File: config.mk
export PLATFORM = asap7
export DESIGN_NAME = acq_sequencer
export DESIGN_NICKNAME = d
export VERILOG_FILES = /design/src/rtl/acq_sequencer.sv
export SDC_FILE = /design/constraint.sdc
export NUM_CORES = 1
export LEC_CHECK = 0
export ABC_AREA = 1
export BUFFER_PORTS_ARGS = -buffer_cell BUFx2_ASAP7_75t_R
export CELL_PAD_IN_SITES_DETAIL_PLACEMENT = 0
export CELL_PAD_IN_SITES_GLOBAL_PLACEMENT = 1
export CORE_MARGIN = 1
export CORE_UTILIZATION = 44
export CORNER = WC
export DETAILED_ROUTE_END_ITERATION = 8
export GPL_ROUTABILITY_DRIVEN = 0
export GPL_TIMING_DRIVEN = 0
export PLACE_DENSITY_LB_ADDON = 0.1
export SYNTH_ARGS = -nofsm -noshare
export SYNTH_HDL_FRONTEND = slang
export SYNTH_SLANG_ARGS = --single-unit
File: constraint.sdc
# times in ps, capacitances in fF
create_clock -name clk -period 505 [get_ports clk]
set_clock_uncertainty 20 [all_clocks]
set_input_delay 0 -clock clk [delete_from_list [all_inputs] [get_ports clk]]
set_output_delay 0 -clock clk [all_outputs]
set_load 1 [all_outputs]
File: src/rtl/acq_sequencer.sv
// Pulse-ox acquisition sequencer: buffer reset, AFE diagnostic with retries, streaming.
// Optional SEQ_AUTO_RESTART_EN: a stream-watchdog expiry restarts through BUF_RST instead of faulting.
module acq_sequencer #(
  parameter int DIAG_RETRIES = 3,
  parameter int DIAG_TIMEOUT = 64,
  parameter int STRM_TIMEOUT = 1048575,
  parameter int CNT_W        = 16
) (
  input  logic             clk,
  input  logic             reset_n,
  input  logic             in_start,
  input  logic             in_abort,
  input  logic [1:0]       in_diag_er,
  input  logic             in_new_samples,
  input  logic             in_strm_dn,
  output logic [1:0]       out_data_control,
  output logic             out_buf_reset_n,
  output logic [2:0]       out_state,
  output logic             out_busy,
  output logic             out_fault,
  output logic [1:0]       out_fault_code,
  output logic [CNT_W-1:0] out_frame_cnt,
  output logic             out_restart
);

  localparam int TW = $clog2(DIAG_TIMEOUT + 1);
  localparam int RW = $clog2(DIAG_RETRIES + 1);
  localparam int WW = $clog2(STRM_TIMEOUT + 1);
  localparam logic [TW-1:0] TMO_LAST = TW'(DIAG_TIMEOUT - 1);
  localparam logic [RW-1:0] RTY_LAST = RW'(DIAG_RETRIES - 1);
  localparam logic [WW-1:0] WD_LAST  = WW'(STRM_TIMEOUT - 1);

  typedef enum logic [2:0] {
    S_IDLE     = 3'd0,
    S_BUF_RST  = 3'd1,
    S_DIAG     = 3'd2,
    S_DIAG_CLR = 3'd3,
    S_STREAM   = 3'd4,
    S_FAULT    = 3'd5
  } state_t;

  state_t          state, state_n;
  logic            rst_cnt, rst_cnt_n;
  logic [TW-1:0]   tmo, tmo_n;
  logic [RW-1:0]   retry, retry_n;
  logic [WW-1:0]   wd, wd_n;
  logic [CNT_W-1:0] cnt_n;
  logic            samples_q;
  logic            fault_n, restart_n, keep_code;
  logic [1:0]      code_n, cause;
  logic [1:0]      dc_n;
  logic            busy_n, brn_n;
  logic            rise;

  assign rise      = in_new_samples & ~samples_q;
  assign out_state = state;

  always_comb begin
    state_n   = state;
    rst_cnt_n = rst_cnt;
    tmo_n     = tmo;
    retry_n   = retry;
    wd_n      = wd;
    cnt_n     = out_frame_cnt;
    fault_n   = out_fault;
    code_n    = out_fault_code;
    restart_n = 1'b0;
    keep_code = 1'b0;
    cause     = 2'b00;
    if (in_abort) begin
      state_n = S_IDLE;
      fault_n = 1'b0;
      code_n  = 2'b00;
    end else begin
      case (state)
        S_IDLE: if (in_start) state_n = S_BUF_RST;
        S_BUF_RST: begin
          if (rst_cnt) state_n = S_DIAG;
          else         rst_cnt_n = 1'b1;
        end
        S_DIAG: begin
          tmo_n = tmo + 1'b1;
          if (in_diag_er == 2'b10) begin
            state_n = S_STREAM;
          end else if (in_diag_er[0]) begin
            if (retry < RTY_LAST) begin
              state_n = S_DIAG_CLR;
              retry_n = retry + 1'b1;
            end else begin
              state_n = S_FAULT;
              cause   = 2'b01;
            end
          end else if (tmo == TMO_LAST) begin
            state_n = S_FAULT;
            cause   = 2'b10;
          end
        end
        S_DIAG_CLR: state_n = S_DIAG;
        S_STREAM: begin
          if (rise && !(&out_frame_cnt))
            cnt_n = out_frame_cnt + 1'b1;
          if (in_strm_dn) begin
            wd_n = '0;
          end else if (wd == WD_LAST) begin
`ifdef SEQ_AUTO_RESTART_EN
            state_n   = S_BUF_RST;
            restart_n = 1'b1;
            code_n    = 2'b11;
            keep_code = 1'b1;
`else
            state_n = S_FAULT;
            cause   = 2'b11;
`endif
          end else begin
            wd_n = wd + 1'b1;
          end
        end
        S_FAULT: if (in_start) state_n = S_BUF_RST;
        default: state_n = S_IDLE;
      endcase
      // entry actions, applied on the edge that enters a state
      if (state_n != state) begin
        case (state_n)
          S_BUF_RST: begin
            rst_cnt_n = 1'b0;
            retry_n   = '0;
            cnt_n     = '0;
            fault_n   = 1'b0;
            if (!keep_code) code_n = 2'b00;
          end
          S_DIAG:   tmo_n = '0;
          S_STREAM: wd_n  = '0;
          S_FAULT: begin
            fault_n = 1'b1;
            if (out_fault_code == 2'b00) code_n = cause;
          end
          default: ;
        endcase
      end
    end
  end

  always_comb begin
    dc_n   = 2'b00;
    busy_n = 1'b0;
    brn_n  = 1'b1;
    unique case (1'b1)
      (state_n == S_BUF_RST): begin
        brn_n  = 1'b0;
        busy_n = 1'b1;
      end
      (state_n == S_DIAG): begin
        dc_n   = 2'b01;
        busy_n = 1'b1;
      end
      (state_n == S_DIAG_CLR): busy_n = 1'b1;
      (state_n == S_STREAM): begin
        dc_n   = 2'b10;
        busy_n = 1'b1;
      end
      default: ;
    endcase
  end

  always_ff @(posedge clk or negedge reset_n) begin
    if (!reset_n) begin
      state            <= S_IDLE;
      rst_cnt          <= 1'b0;
      tmo              <= '0;
      retry            <= '0;
      wd               <= '0;
      samples_q        <= 1'b0;
      out_frame_cnt    <= '0;
      out_fault        <= 1'b0;
      out_fault_code   <= 2'b00;
      out_restart      <= 1'b0;
      out_data_control <= 2'b00;
      out_buf_reset_n  <= 1'b1;
      out_busy         <= 1'b0;
    end else begin
      state            <= state_n;
      rst_cnt          <= rst_cnt_n;
      tmo              <= tmo_n;
      retry            <= retry_n;
      wd               <= wd_n;
      samples_q        <= in_new_samples;
      out_frame_cnt    <= cnt_n;
      out_fault        <= fault_n;
      out_fault_code   <= code_n;
      out_restart      <= restart_n;
      out_data_control <= dc_n;
      out_buf_reset_n  <= brn_n;
      out_busy         <= busy_n;
    end
  end

endmodule

==> results of run 1 <==
routing by layer:
| metal | up-vias | global-route usage, % | part of all wire, % |
|---|---|---|---|
| M4 | 38 | 1.81 | 5.3 |
| M7 | - | 0 | 0 |
| M5 | 0 | 2.80 | 3.0 |
| M6 | 0 | 0 | 0 |
| M2 | 2293 | 17.4 | 39 |
| M3 | 152 | 16.6 | 52 |
| M1 | 1567 | - | - |
worst register-to-register path, stage delays in order, from the launching register on:
cell         delay, ps
DFFASRHQNx1         87
BUFx3               43
BUFx6f              30
BUFx4f              26
OAI21x1             14
NOR2x1              28
AOI21x1             37
NAND2x2             36
NOR2x1              24
OAI21x1             31
AOI21x1             45
BUFx3               48
OA21x2              35
flip-flops by register name, indices dropped and copies added, names as in the netlist, 2 cells and up:
signal and cells:
out_state 3, out_frame_cnt 16, wd 20, tmo 7
retry 2, out_data_control 2, out_fault_code 2
synthesized netlist by cell type, types with 2 or more instances:
library cell	instances
INVx2	4
AND4x1	7
NAND2x1	32
DFFASRHQNx1	57
NAND3x1	8
NOR3x1	3
INVx4	2
OAI22x1	2
AND3x4	6
AND5x1	3
OAI21x1	18
AO32x1	2
NAND2x2	4
OR3x1	12
BUFx2	4
AOI21x1	15
AND3x1	27
BUFx6f	3
NOR2x1	61
XOR2x2	19
OA21x2	3
AO21x1	19
NOR2x2	3
INVx1	69
AND2x2	15
kinds of logic (layout without fill, tap and decap cells):
| logic type | after synthesis | in the layout | synth area share, % |
|---|---|---|---|
| compound gates | 59 | 59 | 11.6 |
| xor+xnor | 19 | 19 | 5.60 |
| buf+inv | 87 | 204 | 8.86 |
| flops | 57 | 57 | 39.7 |
| other cells | 2 | 58 | 0.161 |
| simple gates | 185 | 185 | 34.0 |
worst max-delay path by stage:
stage                                          endpoint  slack, ps  cells past startpoint
after floorplan           out_fault_code[0]$_DFFE_PN0P_        -30                     13
after detailed placement  out_frame_cnt[15]$_DFFE_PN0N_        -82                     12
after CTS                            wd[19]$_DFFE_PN0N_        -22                     11
final                                wd[19]$_DFFE_PN0N_        -27                     12
after global routing                 wd[19]$_DFFE_PN0N_        -43                     14
after global placement             retry[1]$_DFFE_PN0N_        -77                     12
power groups by stage:
stage / Clock [uW] / Combinational (uW) / Sequential, uW
2_1_floorplan: 0 / 103 / 124
3_3_place_gp: 0 / 118 / 127
3_5_place_dp: 0 / 121 / 127
4_1_cts: 99.5 / 148 / 121
5_1_grt: 103 / 158 / 123
6_report: 98.4 / 151 / 121
stage by stage:
stage               setup TNS, ps  worst slack (ps)  power [uW]  area [um^2]
floorplan                    -690             -30.0         227         57.4
global placement            -2497             -77.2         245         62.1
detailed placement          -2678             -81.9         248         62.7
CTS                          -640             -22.2         369         69.8
global route                -1329             -42.7         384         70.5
finish                       -628             -27.0         370         70.5
what timing repair did:
| action | in CTS | in global routing |
|---|---|---|
| resized for setup | 8 | 10 |
| setup buffers | 44 | 6 |
| gates cloned | 1 | 0 |
| hold buffers | 16 | 1 |
| hold endpoints to repair | 77 | 1 |
| setup endpoints to repair | 42 | 41 |
| pin swaps | 15 | 11 |
final cells by class:
| class | instances | area, um^2 | area share [%] |
|---|---|---|---|
| plain buffers | 8 | 0.991 | 1.41 |
| tie cells | 58 | 2.54 | 3.60 |
| inverters | 78 | 3.81 | 5.39 |
| well taps | 80 | 2.33 | 3.31 |
| clock buffers | 16 | 2.10 | 2.98 |
| flip-flops and latches | 57 | 21.6 | 30.6 |
| multi-input cells | 263 | 28.9 | 41.0 |
| repair buffers | 102 | 8.25 | 11.7 |
==> key figures, run 1 <==
Status
  – Status: finished, violations left
  – Failing checks: negative setup slack

Finish
  – Fill cells: between 600 and 700
  – Commonest non-fill, non-tap cell in the layout: BUFx2
  – Finished Core Util: approximately three fifths
  – Final net count: roughly 590
  – Layout cell share with drive strength beyond 1: a little over a third
  – Most frequent cells in the layout: 91 x BUFx2, 66 x INVx1, 57 x DFFASRHQNx1, 57 x TIEHIx1, 53 x NOR2x1
  – N_diodes: 0
  – Non-filler cells, final: ~660
  – P&R area growth vs syn: 29.6%

Timing
  – Pins Over Slew Limit: 0
  – Fin crit share: 105%
  – Rel. slew slack: between 60 and 70%
  – FMAX: 1880 MHz
  – Minimum clock period: 532 ps
  – Final setup fails: slightly above 40
  – WHS: roughly 9.4 ps
  – Actual slew at the worst max-slew pin: 124 ps
  – Setup WS post-layout: -27.0 ps
  – RSZ-0062 raised after global routing: yes
  – Fin. Hold Viols: 0

Drt
  – DRT Wirelength: between 1000 and 1500 um
  – M3 wire len: 570 um
  – Routed len/inst: ~1.7 um
  – Vias/cell: approximately 6
  – Detailed Routing Iterations Pass 1: 2
  – Detail Route Antenna Nets: 0
  – M4 wire len: 58 um
  – Wl on M2: 431 um
  – Via count: between 4000 and 5000
  – DRC violations left: 0
  – Iter 0 DRT Violations: 62

Die
  – Initial Util: 45.5%
  – Chip Width: roughly 13 um
  – Number of cell rows: 40
  – Number of top-level pins: 35
  – Core area: 120 um^2
  – Full die area: 172 um^2
  – DIE HEIGHT: approximately 13 um

Power
  – Leak pwr: between 0.8 and 0.9 uW
  – Reg power frac: around a third
  – Int Pwr: ~230 uW
  – PD cells: roughly 5200 mW/mm^2
  – Psw: 135 uW
  – VDD IR max: between 0.002 and 0.003 V
  – Sw Ratio: between 30% and 40%
  – Comb pwr share: ~41%
  – Clock Power Share: about a quarter

Critical path
  – FF-to-FF path depth: 12
  – Critical Path Start Type: flop
  – RR Endpoint: wd[19]$_DFFE_PN0N_
  – Crit path buffers/inverters: 4
  – Worst path max stage delay: around 90 ps
  – Crit path required time: ~550 ps
  – Type of destination of the critical path: flop
  – FF-to-FF setup slack: -27 ps
  – CP startpoint: out_state[1]$_DFF_PN0_
  – Worst path cell trace: BUFx3 -> BUFx6f -> BUFx4f -> OAI21x1 -> NOR2x1 -> AOI21x1 -> NAND2x2 -> NOR2x1 -> OAI21x1 -> AOI21x1 -> BUFx3 -> OA21x2
  – Worst EP arrival: about 570 ps
  – Origin of the critical flop-to-flop path: out_state[1]$_DFF_PN0_
  – Crit path max-delay family: compound AO/OA/AOI/OAI gates
  – Worst Path Max Fanout: 5
  – Slowest cell on crit path: DFFASRHQNx1
  – Crit Path Category: flop to flop

Global routing
  – Final global-route overflow total: 0
  – Total GRT Usage: around 8%
  – Largest net degree at the start of global routing: 29
  – Vias in the first global route: approximately 3800
  – First-pass GRT wire length: 1780 um

Synth
  – Post-Synthesis Cells: around 410
  – Syn Std Cell Area: between 50 and 60 um^2
  – Register area share after synthesis: between 30 and 40%
  – Yosys top cell by area: DFFASRHQNx1
  – Post-synthesis register bit count: 57
  – FFs w/ async S/R, synth: between 90% and 100%
  – Largest cells by area after synthesis: DFFASRHQNx1 40%, NOR2x1 9.8%, XOR2x2 5.6%
  – Top cell type's share of synthesized area: between 30 and 40%
  – Top FF cell, synth: DFFASRHQNx1
  – Distinct cell type count after synthesis: 36
  – Avg Inst Size Synth: about 0.13 um^2
  – Synth Warn #: 1

Clocking
  – Num CTS Buffers: 9
  – CTS sink cnt: 57
  – Clock transition at the registers of the reported paths: 30 ps
  – Worst skew pair latency: 91 ps
  – Root Driver: BUFx4
  – Clock tree buffer depth: 2
  – CTS tree: done
  – H-tree Lvls: 3

Placement
  – I/O Buffers: 32
  – Placed cell count: approximately 580
  – Post-DP HPWL: 782 um

Min path
  – Hold Path Class: input pin to async pin

Flow run
  – Max-Cap Viols: 0
(Power assumes the default switching activity.)
==> run 2: changes to the inputs <==
--- a/config.mk
+++ b/config.mk
@@ -15,7 +15,7 @@
 export DETAILED_ROUTE_END_ITERATION = 8
 export GPL_ROUTABILITY_DRIVEN = 0
 export GPL_TIMING_DRIVEN = 0
-export PLACE_DENSITY_LB_ADDON = 0.1
+export PLACE_DENSITY_LB_ADDON = 0.08
 export SYNTH_ARGS = -nofsm -noshare
 export SYNTH_HDL_FRONTEND = slang
 export SYNTH_SLANG_ARGS = --single-unit
==> key figures, run 2 (synthesized netlist as in run 1, its figures left out) <==
Drt
  – Iter 0 DRT Violations: 60 (was 62)
  – Wl on M2: 432 um (was 431 um)
  – DRC violations left: 0 (unchanged)
  – M3 wire len: 541 um (was 570 um)
  – Via count: 3908 (was 4050)
  – Vias/cell: 5.93 (was 6.12)
  – Routed len/inst: 1.61 um (was 1.65 um)
  – DRT Wirelength: 1060 um (was 1090 um)
  – M4 wire len: 57 um (was 58 um)
  – Detailed Routing Iterations Pass 1: 3 (was 2)
  – Detail Route Antenna Nets: 0 (unchanged)
  – DR top layer: M5 (unchanged)

Timing
  – Final setup fails: 40 (was 41)
  – Actual slew at the worst max-slew pin: 127 ps (was 124 ps)
  – Pins Over Slew Limit: 0 (unchanged)
  – WHS: 3.56 ps (was 9.41 ps)
  – Fin. Hold Viols: 0 (unchanged)
  – RSZ-0062 raised after global routing: yes (unchanged)
  – Rel. slew slack: 60.2% (was 61.4%)
  – Setup WS post-layout: -25.4 ps (was -27.0 ps)
  – Fin crit share: 105% (about the same)
  – Minimum clock period: 530 ps (was 532 ps)
  – FMAX: 1890 MHz (was 1880 MHz)

Finish
  – Most frequent cells in the layout: 93 x BUFx2, 66 x INVx1, 57 x DFFASRHQNx1, 57 x TIEHIx1, 52 x NOR2x1 (was 91 x BUFx2, 66 x INVx1, 57 x DFFASRHQNx1, 57 x TIEHIx1, 53 x NOR2x1)
  – Finished Core Util: 58.6% (was 59.0%)
  – Commonest non-fill, non-tap cell in the layout: BUFx2 (unchanged)
  – Final net count: 582 (was 585)
  – Biggest regs: wd (20), out_frame_cnt (16), tmo (7) (unchanged)
  – P&R area growth vs syn: 28.7% (was 29.6%)
  – Non-filler cells, final: 659 (was 662)
  – Layout cell share with drive strength beyond 1: 35.2% (was 35.4%)
  – Largest register FFs: 20 (unchanged)
  – N_diodes: 0 (unchanged)
  – Fill cells: 694 (was 677)
  – Largest register by flop count: wd (unchanged)

Clocking
  – Worst skew pair latency: 90 ps (was 91 ps)
  – H-tree Lvls: 3 (unchanged)
  – Clock tree buffer depth: 2 (unchanged)
  – Clock transition at the registers of the reported paths: 31 ps (was 30 ps)
  – CTS sink cnt: 57 (unchanged)
  – CTS tree: done (unchanged)
  – Root Driver: BUFx4 (unchanged)
  – Num CTS Buffers: 9 (unchanged)

Global routing
  – Final global-route overflow total: 0 (unchanged)
  – Vias in the first global route: 3770 (was 3807)
  – First-pass GRT wire length: 1790 um (was 1780 um)
  – Total GRT Usage: 7.97% (was 7.93%)
  – Largest net degree at the start of global routing: 30 (was 29)

Placement
  – Post-Place Worst Slack: -78.0 ps (was -81.9 ps)
  – I/O Buffers: 32 (unchanged)
  – Post-DP HPWL: 762 um (was 782 um)
  – Placed cell count: 579 (unchanged)

Die
  – Initial Util: 45.5% (unchanged)
  – DIE HEIGHT: 13.1 um (unchanged)
  – Number of top-level pins: 35 (unchanged)
  – Chip Width: 13.1 um (unchanged)
  – Number of cell rows: 40 (unchanged)
  – Core area: 120 um^2 (unchanged)
  – Full die area: 172 um^2 (unchanged)

Critical path
  – Worst path cell trace: INVx4 -> AND3x4 -> INVx2 -> NOR2x1 -> AOI21x1 -> NAND2x2 -> INVx3 -> NAND2x2 -> NOR2x2 -> AOI21x1 -> BUFx3 -> OA21x2 (was BUFx3 -> BUFx6f -> BUFx4f -> OAI21x1 -> NOR2x1 -> AOI21x1 -> NAND2x2 -> NOR2x1 -> OAI21x1 -> AOI21x1 -> BUFx3 -> OA21x2)
  – Worst Path Max Fanout: 5 (unchanged)
  – Crit path required time: 545 ps (was 546 ps)
  – Origin of the critical flop-to-flop path: out_state[1]$_DFF_PN0_ (unchanged)
  – Worst path max stage delay: 126 ps (was 87 ps)
  – Critical Path Start Type: flop (unchanged)
  – Slowest cell on crit path: DFFASRHQNx1 (unchanged)
  – Crit Path Category: flop to flop (unchanged)
  – Type of destination of the critical path: flop (unchanged)
  – CP startpoint: out_state[1]$_DFF_PN0_ (unchanged)
  – Worst EP arrival: 571 ps (was 573 ps)

Power
  – PD cells: 5100 mW/mm^2 (was 5250 mW/mm^2)
  – Leak pwr: 0.815 uW (was 0.827 uW)
  – VDD IR max: 0.00272 V (was 0.00270 V)

Status
  – Failing checks: negative setup slack (unchanged)
  – Status: finished, violations left (unchanged)

Flow run
  – Max-Cap Viols: 0 (unchanged)

Min path
  – Hold Path Class: input pin to async pin (unchanged)
-- run 2: worst max-delay path, delay by kind of cell, from the launching register on --
family	cells	cell delay [ps]
AOI/OAI and AO/OA	3	107
buffers and inverters	4	102
DFF	1	126
and+or+nand+nor	5	144
-- run 2: layout make-up --
type | count | area [um^2] | area share [%]
Multi-Input combinational cell | 263 | 29.0 | 41.4
Clock buffer | 15 | 1.72 | 2.46
Sequential cell | 57 | 21.6 | 30.8
Tie cell | 58 | 2.54 | 3.62
Tap cell | 80 | 2.33 | 3.33
Timing Repair Buffer | 99 | 8.02 | 11.4
Inverter | 78 | 3.81 | 5.43
Clock inverter | 1 | 0.0729 | 0.104
Buffer | 8 | 0.991 | 1.42
-- run 2: final timing paths --
| path | to | slack (ps) | depth (start not counted) |
|---|---|---|---|
| hold / removal | wd[2]$_DFFE_PN0N_ | 4 | 6 |
| setup / recovery | wd[19]$_DFFE_PN0N_ | -25 | 12 |
| max in group asynchronous | out_frame_cnt[6]$_DFFE_PN0N_ | 308 | 8 |
| hold reg to reg | rst_cnt$_DFFE_PN0N_ | 74 | 1 |
| setup reg to reg | wd[19]$_DFFE_PN0N_ | -25 | 12 |
| min in group clk | tmo[5]$_DFFE_PN0N_ | 11 | 5 |
-- run 2: metrics by stage --
step	TNS, ps	power, uW	cell area (um^2)
finish	-691	357	70.1
global route	-1419	373	70.1
CTS	-717	355	69.1
detailed placement	-2602	247	62.7
global placement	-2447	245	62.1
floorplan	-690	227	57.4
-- run 2: where the power goes --
part / total, uW / switching (uW) / internal, uW
Sequential: 121 / 17.9 / 103
Clock: 86.9 / 38.7 / 48.2
Combinational: 149 / 78.1 / 70.7
-- run 2: layer usage --
layer,vias up,global-route usage [%]
M7,-,0
M6,0,0
M5,0,2.87
M4,33,2.12
M3,142,16.1
M2,2172,17.9
M1,1561,-
-- run 2: timing repair --
action | in CTS | in global routing
resized for setup | 11 | 5
pin swaps | 13 | 10
cloned | 1 | 0
hold buffers | 16 | 1
hold endpoints to repair | 75 | 1
endpoints found under the setup margin | 42 | 41
setup buffers | 37 | 10
==> run 3: changes to the inputs <==
--- a/config.mk
+++ b/config.mk
@@ -5,7 +5,6 @@
 export SDC_FILE = /design/constraint.sdc
 export NUM_CORES = 1
 export LEC_CHECK = 0
-export ABC_AREA = 1
 export BUFFER_PORTS_ARGS = -buffer_cell BUFx2_ASAP7_75t_R
 export CELL_PAD_IN_SITES_DETAIL_PLACEMENT = 0
 export CELL_PAD_IN_SITES_GLOBAL_PLACEMENT = 1
@@ -13,7 +12,6 @@
 export CORE_UTILIZATION = 44
 export CORNER = WC
 export DETAILED_ROUTE_END_ITERATION = 8
-export GPL_ROUTABILITY_DRIVEN = 0
 export GPL_TIMING_DRIVEN = 0
 export PLACE_DENSITY_LB_ADDON = 0.08
 export SYNTH_ARGS = -nofsm -noshare
==> key figures, run 3 <==
Critical path
  – Type of destination of the critical path: flop (unchanged)
  – Worst path cell trace: OR4x1 -> OR5x1 -> OR4x1 -> AO31x2 -> OR4x2 -> BUFx6f -> AND2x2 (was INVx4 -> AND3x4 -> INVx2 -> NOR2x1 -> AOI21x1 -> NAND2x2 -> INVx3 -> NAND2x2 -> NOR2x2 -> AOI21x1 -> BUFx3 -> OA21x2)
  – Slowest cell on crit path: DFFASRHQNx1 (unchanged)
  – Worst EP arrival: 629 ps (was 571 ps)
  – Crit Path Category: flop to flop (unchanged)
  – FF-to-FF setup slack: -54 ps (was -25 ps)
  – CP endpoint: retry[0]$_DFFE_PN0N_ (was wd[19]$_DFFE_PN0N_)
  – CP startpoint: wd[13]$_DFFE_PN0N_ (was out_state[1]$_DFF_PN0_)
  – Worst path max stage delay: 105 ps (was 126 ps)
  – RR Endpoint: retry[0]$_DFFE_PN0N_ (was wd[19]$_DFFE_PN0N_)
  – Worst Path Max Fanout: 10 (was 5)
  – Most common cell on crit path: OR4x1
  – Crit path required time: 574 ps (was 545 ps)
  – Critical Path Start Type: flop (unchanged)
  – Origin of the critical flop-to-flop path: wd[13]$_DFFE_PN0N_ (was out_state[1]$_DFF_PN0_)
  – FF-to-FF path depth: 7 (was 12)

Finish
  – P&R area growth vs syn: 29.0% (was 28.7%)
  – Final net count: 492 (was 582)
  – Biggest regs: wd (20), out_frame_cnt (16), tmo (7) (unchanged)
  – Largest register by flop count: wd (unchanged)
  – Commonest non-fill, non-tap cell in the layout: BUFx2 (unchanged)
  – Largest register FFs: 20 (unchanged)
  – N_diodes: 0 (unchanged)
  – Most frequent cells in the layout: 98 x BUFx2, 57 x DFFASRHQNx1, 57 x TIEHIx1, 36 x INVx1, 31 x OR3x1 (was 93 x BUFx2, 66 x INVx1, 57 x DFFASRHQNx1, 57 x TIEHIx1, 52 x NOR2x1)
  – Finished Core Util: 57.6% (was 58.6%)
  – Layout cell share with drive strength beyond 1: 36.9% (was 35.2%)

Synth
  – Syn Std Cell Area: 47.3 um^2 (was 54.4 um^2)
  – Count leader, synth: DFFASRHQNx1 (was INVx1)
  – Yosys top cell by area: DFFASRHQNx1 (unchanged)
  – Largest cells by area after synthesis: DFFASRHQNx1 46%, OR3x1 5.9%, AND3x1 5.2% (was DFFASRHQNx1 40%, NOR2x1 9.8%, XOR2x2 5.6%)
  – Top cell type's share of synthesized area: 45.7% (was 39.7%)
  – Register area share after synthesis: 45.7% (was 39.7%)
  – Top FF cell, synth: DFFASRHQNx1 (unchanged)
  – Synth Warn #: 1 (unchanged)
  – Post-synthesis register bit count: 57 (unchanged)
  – Post-Synthesis Cells: 328 (was 409)
  – Avg Inst Size Synth: 0.144 um^2 (was 0.133 um^2)
  – FFs w/ async S/R, synth: 100% (unchanged)
  – Distinct cell type count after synthesis: 35 (was 36)
  – Commonest cells in the netlist: 57 x DFFASRHQNx1, 36 x INVx1, 32 x OR3x1 (was 69 x INVx1, 61 x NOR2x1, 57 x DFFASRHQNx1)

Die
  – Chip Width: 12.4 um (was 13.1 um)
  – Initial Util: 44.7% (was 45.5%)
  – Full die area: 153 um^2 (was 172 um^2)
  – Number of cell rows: 38 (was 40)
  – Core area: 106 um^2 (was 120 um^2)
  – Number of top-level pins: 35 (unchanged)
  – DIE HEIGHT: 12.4 um (was 13.1 um)

Timing
  – Pins Over Slew Limit: 0 (unchanged)
  – WHS: 12.2 ps (was 3.56 ps)
  – Final setup fails: 43 (was 40)
  – FMAX: 1790 MHz (was 1890 MHz)
  – Minimum clock period: 559 ps (was 530 ps)
  – Setup WS post-layout: -54.0 ps (was -25.4 ps)
  – Fin crit share: 111% (was 105%)
  – Rel. slew slack: 64.8% (was 60.2%)
  – RSZ-0062 raised after global routing: yes (unchanged)
  – Fin. Hold Viols: 0 (unchanged)
  – Actual slew at the worst max-slew pin: 113 ps (was 127 ps)

Clocking
  – Root Driver: BUFx2 (was BUFx4)
  – Num CTS Buffers: 9 (unchanged)
  – Worst skew pair latency: 94 ps (was 90 ps)
  – CTS sink cnt: 57 (unchanged)
  – H-tree Lvls: 3 (unchanged)
  – CTS tree: done (unchanged)
  – Clock transition at the registers of the reported paths: 46 ps (was 31 ps)
  – Clock tree buffer depth: 2 (unchanged)

Global routing
  – Largest net degree at the start of global routing: 30 (unchanged)
  – Final global-route overflow total: 0 (unchanged)
  – Total GRT Usage: 7.95% (was 7.97%)
  – First-pass GRT wire length: 1560 um (was 1790 um)
  – Vias in the first global route: 3267 (was 3770)

Drt
  – Via count: 3651 (was 3908)
  – DRC violations left: 0 (unchanged)
  – M4 wire len: 76 um (was 57 um)
  – Detailed Routing Iterations Pass 1: 4 (was 3)
  – Iter 0 DRT Violations: 111 (was 60)
  – M3 wire len: 474 um (was 541 um)
  – Routed len/inst: 1.71 um (was 1.61 um)
  – DRT Wirelength: 964 um (was 1060 um)
  – Vias/cell: 6.47 (was 5.93)
  – Wl on M2: 391 um (was 432 um)
  – Detail Route Antenna Nets: 0 (unchanged)

Power
  – PD cells: 5420 mW/mm^2 (was 5100 mW/mm^2)
  – Total chip power: 330 uW (was 357 uW)
  – VDD IR max: 0.00261 V (was 0.00272 V)
  – Leak pwr: 0.642 uW (was 0.815 uW)

Placement
  – Final GP Congestion: about 0.52
  – Post-Place Worst Slack: -146 ps (was -78.0 ps)
  – I/O Buffers: 33 (was 32)
  – Post-DP HPWL: 668 um (was 762 um)

Min path
  – Hold Path Class: input pin to flop (was input pin to async pin)
  – Hold-critical path depth: 7

Status
  – Failing checks: negative setup slack (unchanged)
  – Status: finished, violations left (unchanged)

Flow run
  – Max-Cap Viols: 0 (unchanged)
[run 3: what timing repair did]
item	in CTS	in global routing
gates resized for setup	12	10
cloned	0	1
hold buffers	23	1
endpoints found under the setup margin	48	46
endpoints found under the hold margin	84	2
setup buffers	22	11
pin swaps	18	13
[run 3: final cells by class]
type                    count  area (um^2)
fillers                   635         44.9
multi-input cells         217         22.7
flip-flops and latches     57         21.6
repair buffers             93         7.70
tie cells                  58         2.54
well taps                  76         2.22
inverters                  36         1.57
clock buffers              14         1.49
plain buffers              12         1.08
clock inverters             1       0.0729
[run 3: where the power goes]
group / internal (uW) / switching (uW)
sequential: 112 / 19.1
combinational: 68.4 / 53.6
clock: 39.3 / 37.0
total: 220 / 110
[run 3: logic make-up after synthesis]
kind of cell | synth area share [%]
other cells | 0.185
simple gates | 30.8
compound gates | 13.0
flops | 45.7
xor+xnor | 4.07
buf+inv | 6.23
[run 3: how the worst min path moves through the flow]
stage                   startpoint                       endpoint  slack [ps]
floorplan                  reset_n      out_buf_reset_n$_DFF_PN1_         -63
global placement    in_new_samples            samples_q$_DFF_PN0_          -7
detailed placement         reset_n             wd[13]$_DFFE_PN0N_         -23
CTS                       in_abort         out_state[2]$_DFF_PN0_           2
global route         in_diag_er[0]  out_fault_code[1]$_DFFE_PN0P_           4
finish               in_diag_er[0]  out_fault_code[1]$_DFFE_PN0P_          12
[run 3: routing by layer]
metal / GRT usage (%) / part of all wire (%)
M7: 0 / 0
M6: 0 / 0
M5: 2.23 / 2.2
M4: 3.03 / 7.9
M3: 15.4 / 49
M2: 18.5 / 41
[run 3: stage by stage]
stage / instance area (um^2) / std cells / TNS [ps]
3_5_place_dp: 55.1 / 495 / -4818
6_report: 61.0 / 564 / -1867
2_1_floorplan: 49.8 / 384 / -2913
3_3_place_gp: 54.4 / 493 / -4788
5_1_grt: 61.0 / 564 / -2486
4_1_cts: 59.8 / 552 / -2240
[run 3: worst max-delay path: cells and delay by family, from the launching register on]
| kind | cells | cell delay, ps |
|---|---|---|
| AOI/OAI and AO/OA | 1 | 42 |
| buffers and inverters | 1 | 41 |
| DFF | 1 | 105 |
| and+or+nand+nor | 5 | 344 |
